`config.mk`:
```
export PLATFORM = asap7
export DESIGN_NAME = led_fade_ctrl
export DESIGN_NICKNAME = d
export VERILOG_FILES = /design/src/rtl/led_fade_pkg.sv /design/src/rtl/fade_tick_gen.sv /design/src/rtl/led_fade_ctrl.sv
export SDC_FILE = /design/constraint.sdc
export NUM_CORES = 1
export LEC_CHECK = 0
export ABC_AREA = 1
export BUFFER_PORTS_ARGS = -buffer_cell BUFx2_ASAP7_75t_R
export CELL_PAD_IN_SITES_DETAIL_PLACEMENT = 1
export CELL_PAD_IN_SITES_GLOBAL_PLACEMENT = 2
export CORE_ASPECT_RATIO = 1.1
export CORE_MARGIN = 1
export CORE_UTILIZATION = 44
export CORNER = BC
export DETAILED_ROUTE_END_ITERATION = 8
export HOLD_SLACK_MARGIN = 6.0
export PLACE_DENSITY = 0.9
export SKIP_CTS_REPAIR_TIMING = 1
export SLEW_MARGIN = 25
export SYNTH_ARGS = -nofsm -noshare
export SYNTH_HDL_FRONTEND = slang
export SYNTH_SLANG_ARGS = --single-unit
```
`constraint.sdc`:
```
# times in ps, capacitances in fF
create_clock -name clk -period 685 [get_ports clk]
set_clock_uncertainty 5 [all_clocks]
set_input_delay 171.25 -clock clk [delete_from_list [all_inputs] [get_ports clk]]
set_output_delay 171.25 -clock clk [all_outputs]
set_load 0.5 [all_outputs]
```
`src/rtl/led_fade_pkg.sv`:
```
// led_fade_pkg
// Shared constants and types for the LED fade controller.
//   LEVEL_W      : brightness width (PWM level input width)
//   RATE_W       : width of the step-period multiplier
//   fade_state_e : fade controller state (IDLE, UP, DOWN)
package led_fade_pkg;

    localparam int unsigned LEVEL_W = 8;
    localparam int unsigned RATE_W  = 4;

    typedef enum logic [1:0] {
        IDLE = 2'd0,
        UP   = 2'd1,
        DOWN = 2'd2
    } fade_state_e;

endpackage

```
`src/rtl/fade_tick_gen.sv`:
```
// fade_tick_gen
// Step prescaler: issues one step pulse every `period` cycles while enabled.
// Ports:
//   clk    : clock
//   rst    : asynchronous active-high reset
//   clear  : restart the count from zero (a new command was accepted)
//   enable : count while high; the counter holds at zero while low
//   period : cycles per step (>= 2)
//   step   : one-cycle pulse; the consumer acts on the edge ending it
module fade_tick_gen #(
    parameter int unsigned PERIOD_W = 16
) (
    input  logic                clk,
    input  logic                rst,
    input  logic                clear,
    input  logic                enable,
    input  logic [PERIOD_W-1:0] period,
    output logic                step
);

    logic [PERIOD_W-1:0] cnt_q;
    logic [PERIOD_W-1:0] cnt_d;

    // With the count cleared on accept edge A, the count reaches period-1
    // after edge A+period-1, so the consumer's update lands on edge A+period.
    assign step = enable && !clear && (cnt_q == period - PERIOD_W'(1));

    always_comb begin
        cnt_d = cnt_q;
        if (clear || !enable || step) begin
            cnt_d = '0;
        end else begin
            cnt_d = cnt_q + PERIOD_W'(1);
        end
    end

    always_ff @(posedge clk or posedge rst) begin
        if (rst) begin
            cnt_q <= '0;
        end else begin
            cnt_q <= cnt_d;
        end
    end

endmodule

```
`src/rtl/led_fade_ctrl.sv`:
```
// led_fade_ctrl
// Ramps an 8-bit LED brightness up or down one step at a time toward a
// commanded target, or oscillates between 0 and the target (breathe).
// Ports:
//   clk         : clock
//   rst         : asynchronous active-high reset
//   cmd_valid   : a fade command is offered
//   cmd_ready   : a command is accepted this cycle (idle or breathing)
//   cmd_target  : final / peak brightness
//   cmd_rate    : step period = (cmd_rate+1)*TICK_DIV cycles
//   cmd_breathe : oscillate 0<->target until the next accepted command
//   level       : registered brightness for the PWM generator
//   busy        : a ramp or breathe is in progress
//   done        : one-cycle pulse when a non-breathe ramp completes
module led_fade_ctrl
    import led_fade_pkg::*;
#(
    parameter int unsigned TICK_DIV = 1024
) (
    input  logic               clk,
    input  logic               rst,
    input  logic               cmd_valid,
    output logic               cmd_ready,
    input  logic [LEVEL_W-1:0] cmd_target,
    input  logic [RATE_W-1:0]  cmd_rate,
    input  logic               cmd_breathe,
    output logic [LEVEL_W-1:0] level,
    output logic               busy,
    output logic               done
);

    localparam int unsigned PERIOD_W = $clog2((1 << RATE_W) * TICK_DIV + 1);

    fade_state_e        state_q, state_d;
    logic [LEVEL_W-1:0] level_q, level_d;
    logic [LEVEL_W-1:0] target_q, target_d;
    logic [RATE_W-1:0]  rate_q, rate_d;
    logic               breathe_q, breathe_d;
    logic               busy_q, busy_d;
    logic               done_q, done_d;
    logic               done_pend_q, done_pend_d;

    logic                accept;
    logic                step;
    logic                tick_en;
    logic [PERIOD_W-1:0] period;

    assign cmd_ready = (state_q == IDLE) || breathe_q;
    assign accept    = cmd_valid && cmd_ready;
    assign tick_en   = (state_q == UP) || (state_q == DOWN);
    assign period    = PERIOD_W'((32'(rate_q) + 32'd1) * TICK_DIV);

    fade_tick_gen #(
        .PERIOD_W (PERIOD_W)
    ) u_tick (
        .clk    (clk),
        .rst    (rst),
        .clear  (accept),
        .enable (tick_en),
        .period (period),
        .step   (step)
    );

    always_comb begin
        state_d     = state_q;
        level_d     = level_q;
        target_d    = target_q;
        rate_d      = rate_q;
        breathe_d   = breathe_q;
        // An equal-target command reports done one edge after acceptance.
        done_d      = done_pend_q;
        done_pend_d = 1'b0;

        if (accept) begin
            // A new command wins over a coincident step: restart from level_q.
            target_d  = cmd_target;
            rate_d    = cmd_rate;
            // Breathing toward 0 has nothing to oscillate over.
            breathe_d = cmd_breathe && (cmd_target != '0);
            if (cmd_target > level_q) begin
                state_d = UP;
            end else if (cmd_target < level_q) begin
                state_d = DOWN;
            end else if (breathe_d) begin
                // Already at the peak: start the swing downward.
                state_d = DOWN;
            end else begin
                state_d     = IDLE;
                done_pend_d = 1'b1;
            end
        end else if (step) begin
            unique case (state_q)
                UP: begin
                    level_d = level_q + LEVEL_W'(1);
                    if (level_d == target_q) begin
                        if (breathe_q) begin
                            state_d = DOWN;
                        end else begin
                            state_d = IDLE;
                            done_d  = 1'b1;
                        end
                    end
                end
                DOWN: begin
                    level_d = level_q - LEVEL_W'(1);
                    if (breathe_q) begin
                        // Breathing passes through the target; only 0 reverses.
                        if (level_d == '0) begin
                            state_d = UP;
                        end
                    end else if (level_d == target_q) begin
                        state_d = IDLE;
                        done_d  = 1'b1;
                    end
                end
                default: begin
                end
            endcase
        end

        busy_d = (state_d == UP) || (state_d == DOWN);
    end

    always_ff @(posedge clk or posedge rst) begin
        if (rst) begin
            state_q     <= IDLE;
            level_q     <= '0;
            target_q    <= '0;
            rate_q      <= '0;
            breathe_q   <= 1'b0;
            busy_q      <= 1'b0;
            done_q      <= 1'b0;
            done_pend_q <= 1'b0;
        end else begin
            state_q     <= state_d;
            level_q     <= level_d;
            target_q    <= target_d;
            rate_q      <= rate_d;
            breathe_q   <= breathe_d;
            busy_q      <= busy_d;
            done_q      <= done_d;
            done_pend_q <= done_pend_d;
        end
    end

    assign level = level_q;
    assign busy  = busy_q;
    assign done  = done_q;

endmodule

```
==> results of run 1 <==
-- cells by family after synthesis --
family | Yosys count | synth area share (%)
adder cells (fa/ha/maj) | 1 | 0.266
AO/OA/AOI/OAI | 87 | 18.5
buffers and inverters | 70 | 8.64
other | 1 | 0.0887
flip-flops | 41 | 31.5
AND/OR/NAND/NOR | 165 | 34.4
XOR/XNOR | 20 | 6.57
-- registers in the layout (all words and copies together), names as in the netlist --
| signal | cells |
|---|---|
| breathe_q | 1 |
| done | 1 |
| state_q | 2 |
| done_pend_q | 1 |
| u_tick.cnt_q | 15 |
| rate_q | 4 |
| level | 8 |
| busy | 1 |
| target_q | 8 |
-- area by class of cell --
cell class / instances / area (um2)
fillers: 768 / 54.1
repair buffers: 26 / 1.90
flip-flops and latches: 41 / 15.5
multi-input cells: 273 / 29.5
clock inverters: 2 / 0.175
tie cells: 41 / 1.79
clock buffers: 6 / 0.583
inverters: 56 / 2.58
well taps: 80 / 2.33
-- cell usage in the layout (no fill, tap or decap), drive strengths merged --
master     Yosys  routed
AND2          19      19
AND3          26      26
AND4           1       1
AO21          33      33
AO22           1       1
AOI21         18      18
AOI211         1       1
BUF           14      32
DFFASRHQN     41      41
INV           56      58
MAJ            1       1
NAND2         47      47
NAND3         15      15
NOR2          45      45
NOR3           9       9
OA21          12      12
OA211          1       1
OAI21         20      20
OAI22          1       1
OR4            3       3
TIEHI          1      41
XNOR2          3       3
XOR2          17      17
-- final timing paths --
| kind | end | slack (ps) | cells past startpoint | from |
|---|---|---|---|---|
| max | level[6] | 323 | 2 | level[6]$_DFFE_PP0P_ |
| min | done$_DFF_PP0_ | 27 | 1 | done_pend_q$_DFF_PP0_ |
| max reg2reg | busy$_DFF_PP0_ | 370 | 11 | state_q[1]$_DFF_PP0_ |
| min reg2reg | done$_DFF_PP0_ | 27 | 1 | done_pend_q$_DFF_PP0_ |
| max in group asynchronous | target_q[0]$_DFFE_PP0P_ | 496 | 2 | rst |
| min in group asynchronous | u_tick.cnt_q[2]$_DFF_PP0_ | 150 | 2 | rst |
-- power groups by stage --
stage                     registers, W   logic [W]  clock network [W]
after floorplan              0.0000562  0.00000793                  0
after global placement       0.0000562   0.0000113                  0
after detailed placement     0.0000561   0.0000115                  0
after CTS                    0.0000544   0.0000115          0.0000541
after global routing         0.0000543   0.0000122          0.0000565
final                        0.0000544   0.0000115          0.0000536
-- layer usage --
| layer | up-vias | routed length (um) | track usage [%] |
|---|---|---|---|
| M5 | 0 | 19 | 1.55 |
| M4 | 17 | 53 | 1.44 |
| M2 | 1847 | 400 | 17.4 |
| M1 | 1306 | - | - |
| M7 | - | 0 | 0 |
| M3 | 120 | 495 | 16.5 |
| M6 | 0 | 0 | 0 |
-- through the flow --
stage               area (um2)  std cells  utilization, %
floorplan                 51.0        425               -
global placement          53.6        517            49.4
detailed placement        53.6        517            49.4
CTS                       54.4        525            50.1
global route              54.4        525            50.1
finish                    54.4        525            50.1
==> impl_metrics.py, run 1 <==
metrics = {
    "worst_setup_path": {
        "slowest_stage": "DFFASRHQNx1",
        "crit_arrival_ps": 186,
        "cp_top_family": "flip-flops",
        "max_stage_delay_ps": 81,
        "worstSetupPathType": "reg -> out",
        "startpoint_type": "flop",
        "worst-path-buf-inv": 2,
        "worstPathMaxFanout": 10,
        "cp.required_ps": 509,
        "cp_cell_sequence": "INVx1, BUFx2",
        "end_kind": "output port",
    },
    "floorplan": {
        "coreArea_um2": 108,
        "initial_utilization_pct": 45.4,
        "chipHeight_um": 13.1,
        "die_x_um": 12.1,
        "die-area_um2": 158,
        "io_pins": 27,
        "rows": 40,
    },
    "global_route": {
        "grt_pass1_vias": 3175,
        "grt.total_usage_pct": 7.61,
        "grt_pass1_wl_mm": 1.54,
        "overflow": 0,
        "grt_max_degree": 42,
    },
    "layout": {
        "diodes": 0,
        "layout-drive-gt1-share_pct": 23.4,
        "layout.nets": 460,
        "area_growth_pct": 10.3,
    },
    "sta": {
        "setup_violations": 0,
        "rsz0062_at_grt": "false",
        "holdWs_ps": 26.8,
        "layout_min_cycle_time_ps": 362,
        "max_freq_mhz": 2760,
        "fin_ws_ps": 323,
        "slew_headroom_pct": 57.4,
        "min_period_over_period_pct": 52.9,
        "tightest_slew_ps": 136,
        "fin_tns_setup_ps": 0,
        "hold_viol": 0,
        "finalMaxSlewViolations": 0,
    },
    "placed_design": {
        "gp_congestion": 0.538,
        "port_buffers": 26,
        "hpwl_um": 784,
        "post-place-ws_ps": 282,
    },
    "drt": {
        "dr.pass1.iters": 2,
        "avgViaCountPerCell": 6.27,
        "vias": 3290,
        "drt-initial-drc-count": 21,
        "wl_per_cell_um": 1.84,
        "drtAntennaViolNets": 0,
        "drc": 0,
        "finalWirelength_um": 968,
    },
    "yosys": {
        "yosysSeqAreaShare_pct": 31.5,
        "synth_top_cell_area_share_pct": 31.5,
        "postSynthAreaPerCell_um2": 0.128,
        "synth_area_leaders": "DFFASRHQNx1 (32%), NAND2x1 (7.8%), NOR2x1 (6.9%)",
        "synth_cells": 385,
        "synth_common_cells": "INVx1 (49), NAND2x1 (44), DFFASRHQNx1 (41)",
        "synth_seq_cells": 41,
        "ys_warn_count": 1,
        "yosys.area.top_type": "DFFASRHQNx1",
        "synth_ff_type": "DFFASRHQNx1",
        "yosysMostFrequentCell": "INVx1",
        "synth_cell_types": 34,
        "syn_area_um2": 49.3,
        "async_reset_ff_share_pct": 100,
    },
    "power_and_ir_drop": {
        "pwr-share-seq_pct": 45.5,
        "vdd_drop_max_v": 0.00128,
        "p_comb_share_pct": 9.6,
        "total_power_w": 0.000120,
        "p_switching_w": 0.0000398,
        "netSwitchingFraction_pct": 33.3,
        "clkPwrFrac_pct": 44.9,
        "p_int_w": 0.0000797,
        "cellPowerDensity_nw_per_um2": 2200,
        "power_leakage_nw": 30.1,
    },
    "min_path": {
        "hp-class": "reg -> reg",
    },
    "cts": {
        "cts_tree": "done",
        "clock_sinks": 41,
        "numCtsBuffers": 5,
        "cts_root_buf": "BUFx4",
        "h-tree-depth": 2,
        "clk_latency_ps": 43,
        "clk_pin_slew_ps": 20,
        "cts_max_path_buffers": 2,
    },
    "job": {
        "cap_violations": 0,
    },
    "outcome": {
        "status": "completed",
    },
}
Note: power is estimated with default switching activity, not from simulation.
==> inputs of run 2 (changes only) <==
Settings changed: CORE_UTILIZATION 44 to 37, PLACE_DENSITY 0.9 to 0.81.
Clock period 685 ps to 315 ps, I/O delays scaled along.
==> run 2 against run 1 <==
Sequential cell count unchanged. Sequential power is 120% higher. Count of clock-buffer cells in the layout is the same. Critical endpoint is now busy$_DFF_PP0_. Largest cell class unchanged. Highest routed layer unchanged.
==> impl_metrics.py, run 2 (synthesized netlist as in run 1, its figures left out) <==
metrics = {
    "outcome": {
        "status": "completed",
    },
    "placed_design": {
        "hpwl_um": 829,
        "port_buffers": 26,
        "gp_congestion": 0.551,
        "placed_cell_area_um2": 54.8,
    },
    "sta": {
        "fin_tns_setup_ps": 0,
        "tightest_slew_ps": 110,
        "hold_viol": 0,
        "rsz0062_at_grt": "false",
        "max_freq_mhz": 3410,
        "min_period_over_period_pct": 93.0,
        "finalMaxSlewViolations": 0,
        "setup_violations": 0,
        "layout_min_cycle_time_ps": 293,
        "slew_headroom_pct": 65.8,
    },
    "layout": {
        "layout-drive-gt1-share_pct": 25.0,
        "final_cell_mix": "INVx1 (49), NAND2x1 (44), DFFASRHQNx1 (41), TIEHIx1 (41), NOR2x1 (39)",
        "largest_reg_flops": 15,
        "area_growth_pct": 12.7,
        "top_register": "u_tick.cnt_q",
        "final_common_cell": "INVx1",
        "diodes": 0,
        "layout.nets": 471,
        "fillers": 873,
        "finalInstanceArea_um2": 55.5,
    },
    "floorplan": {
        "io_pins": 27,
        "coreArea_um2": 130,
        "die-area_um2": 183,
        "chipHeight_um": 14.1,
        "rows": 44,
        "initial_utilization_pct": 37.9,
        "die_x_um": 13.0,
    },
    "worst_setup_path": {
        "regToRegEndpoint": "busy$_DFF_PP0_",
        "startpoint_type": "flop",
        "slowest_stage": "DFFASRHQNx1",
        "cp-startpoint": "level[1]$_DFFE_PP0P_",
        "r2r_slack_ps": 22,
        "cp_cell_sequence": "NOR2x2, NAND2x2, INVx2, NOR2x2, XOR2x1, INVx1, NAND2x1, NOR3x1, NAND3x1, NAND2x1, AOI21x1, XOR2x1",
        "reg2reg_depth": 12,
        "end_kind": "flop",
        "crit_end": "busy$_DFF_PP0_",
        "crit_arrival_ps": 318,
        "worstPathMaxFanout": 10,
        "rr_startpoint": "level[1]$_DFFE_PP0P_",
        "worstSetupPathType": "reg -> reg",
        "cp.required_ps": 340,
        "max_stage_delay_ps": 74,
    },
    "cts": {
        "clock_sinks": 41,
        "clk_latency_ps": 43,
        "cts_root_buf": "BUFx4",
        "cts_max_path_buffers": 2,
        "clk_pin_slew_ps": 20,
        "cts_tree": "done",
        "h-tree-depth": 2,
        "numCtsBuffers": 5,
    },
    "drt": {
        "m4_length_um": 37,
        "drc": 0,
        "drt-initial-drc-count": 51,
        "avgViaCountPerCell": 6.18,
        "m2_length_um": 445,
        "dr.pass1.iters": 3,
        "drtAntennaViolNets": 0,
        "wl_per_cell_um": 1.92,
        "route.m3.wl_um": 543,
        "vias": 3361,
        "finalWirelength_mm": 1.05,
    },
    "job": {
        "cap_violations": 0,
    },
    "power_and_ir_drop": {
        "power_leakage_nw": 31.5,
        "vdd_drop_max_v": 0.00176,
        "cellPowerDensity_nw_per_um2": 4740,
    },
    "min_path": {
        "hp-class": "reg -> reg",
    },
    "global_route": {
        "grt_max_degree": 42,
        "grt_pass1_wl_mm": 1.64,
        "overflow": 0,
        "grt_pass1_vias": 3354,
        "grt.total_usage_pct": 7.18,
    },
}
[run 2: cell count changes in the layout (fill, tap and decap cells not counted), sizes merged]
cell	previous run	this run
BUF	32	43
[run 2: worst min-delay path by stage]
stage,end,cells after the start,start
floorplan,done$_DFF_PP0_,1,done_pend_q$_DFF_PP0_
global placement,done$_DFF_PP0_,1,done_pend_q$_DFF_PP0_
detailed placement,done$_DFF_PP0_,1,done_pend_q$_DFF_PP0_
CTS,done$_DFF_PP0_,1,done_pend_q$_DFF_PP0_
global route,done$_DFF_PP0_,1,done_pend_q$_DFF_PP0_
finish,done$_DFF_PP0_,1,done_pend_q$_DFF_PP0_
[run 2: per-layer routing]
| metal | part of all wire [%] | vias up | track usage (%) |
|---|---|---|---|
| M1 | - | 1328 | - |
| M2 | 43 | 1932 | 16.5 |
| M3 | 52 | 81 | 15.2 |
| M4 | 3.5 | 20 | 1.30 |
| M5 | 1.8 | 0 | 1.60 |
| M6 | 0 | 0 | 0 |
| M7 | 0 | - | 0 |
[run 2: area by class of cell]
type / count / area [um2] / share of cell area [%]
Clock buffer: 6 / 0.583 / 1.05
Clock inverter: 2 / 0.175 / 0.315
Inverter: 56 / 2.57 / 4.62
Multi-Input combinational cell: 273 / 29.5 / 53.0
Sequential cell: 41 / 15.5 / 28.0
Tap cell: 88 / 2.57 / 4.62
Tie cell: 41 / 1.79 / 3.23
Timing Repair Buffer: 37 / 2.86 / 5.15
[run 2: per-stage QoR]
| step | hold WS (ps) | std cells | setup WS [ps] | utilization [%] | total power, W |
|---|---|---|---|---|---|
| CTS | 29.0 | 544 | 24.3 | 42.6 | 0.000266 |
| global route | 29.5 | 544 | 9.82 | 42.6 | 0.000272 |
| finish | 27.9 | 544 | 22.0 | 42.6 | 0.000263 |
| detailed placement | 30.1 | 536 | 27.9 | 42.1 | 0.000148 |
| floorplan | 28.0 | 425 | 69.1 | - | 0.000139 |
| global placement | 28.7 | 536 | 30.7 | 42.1 | 0.000147 |
[run 2: where the power goes]
group	switching, W	internal, W	leakage, nW
logic	0.0000168	0.00000875	26.6
registers	0	0.000118	4.35
clock network	0.0000727	0.0000466	0.554
[run 2: worst max-delay path: cells and delay by family (launching register included)]
family | cells | cell delay (ps)
simple gates | 7 | 127
flops | 1 | 74
compound gates | 1 | 14
xor+xnor | 2 | 37
buf+inv | 2 | 19
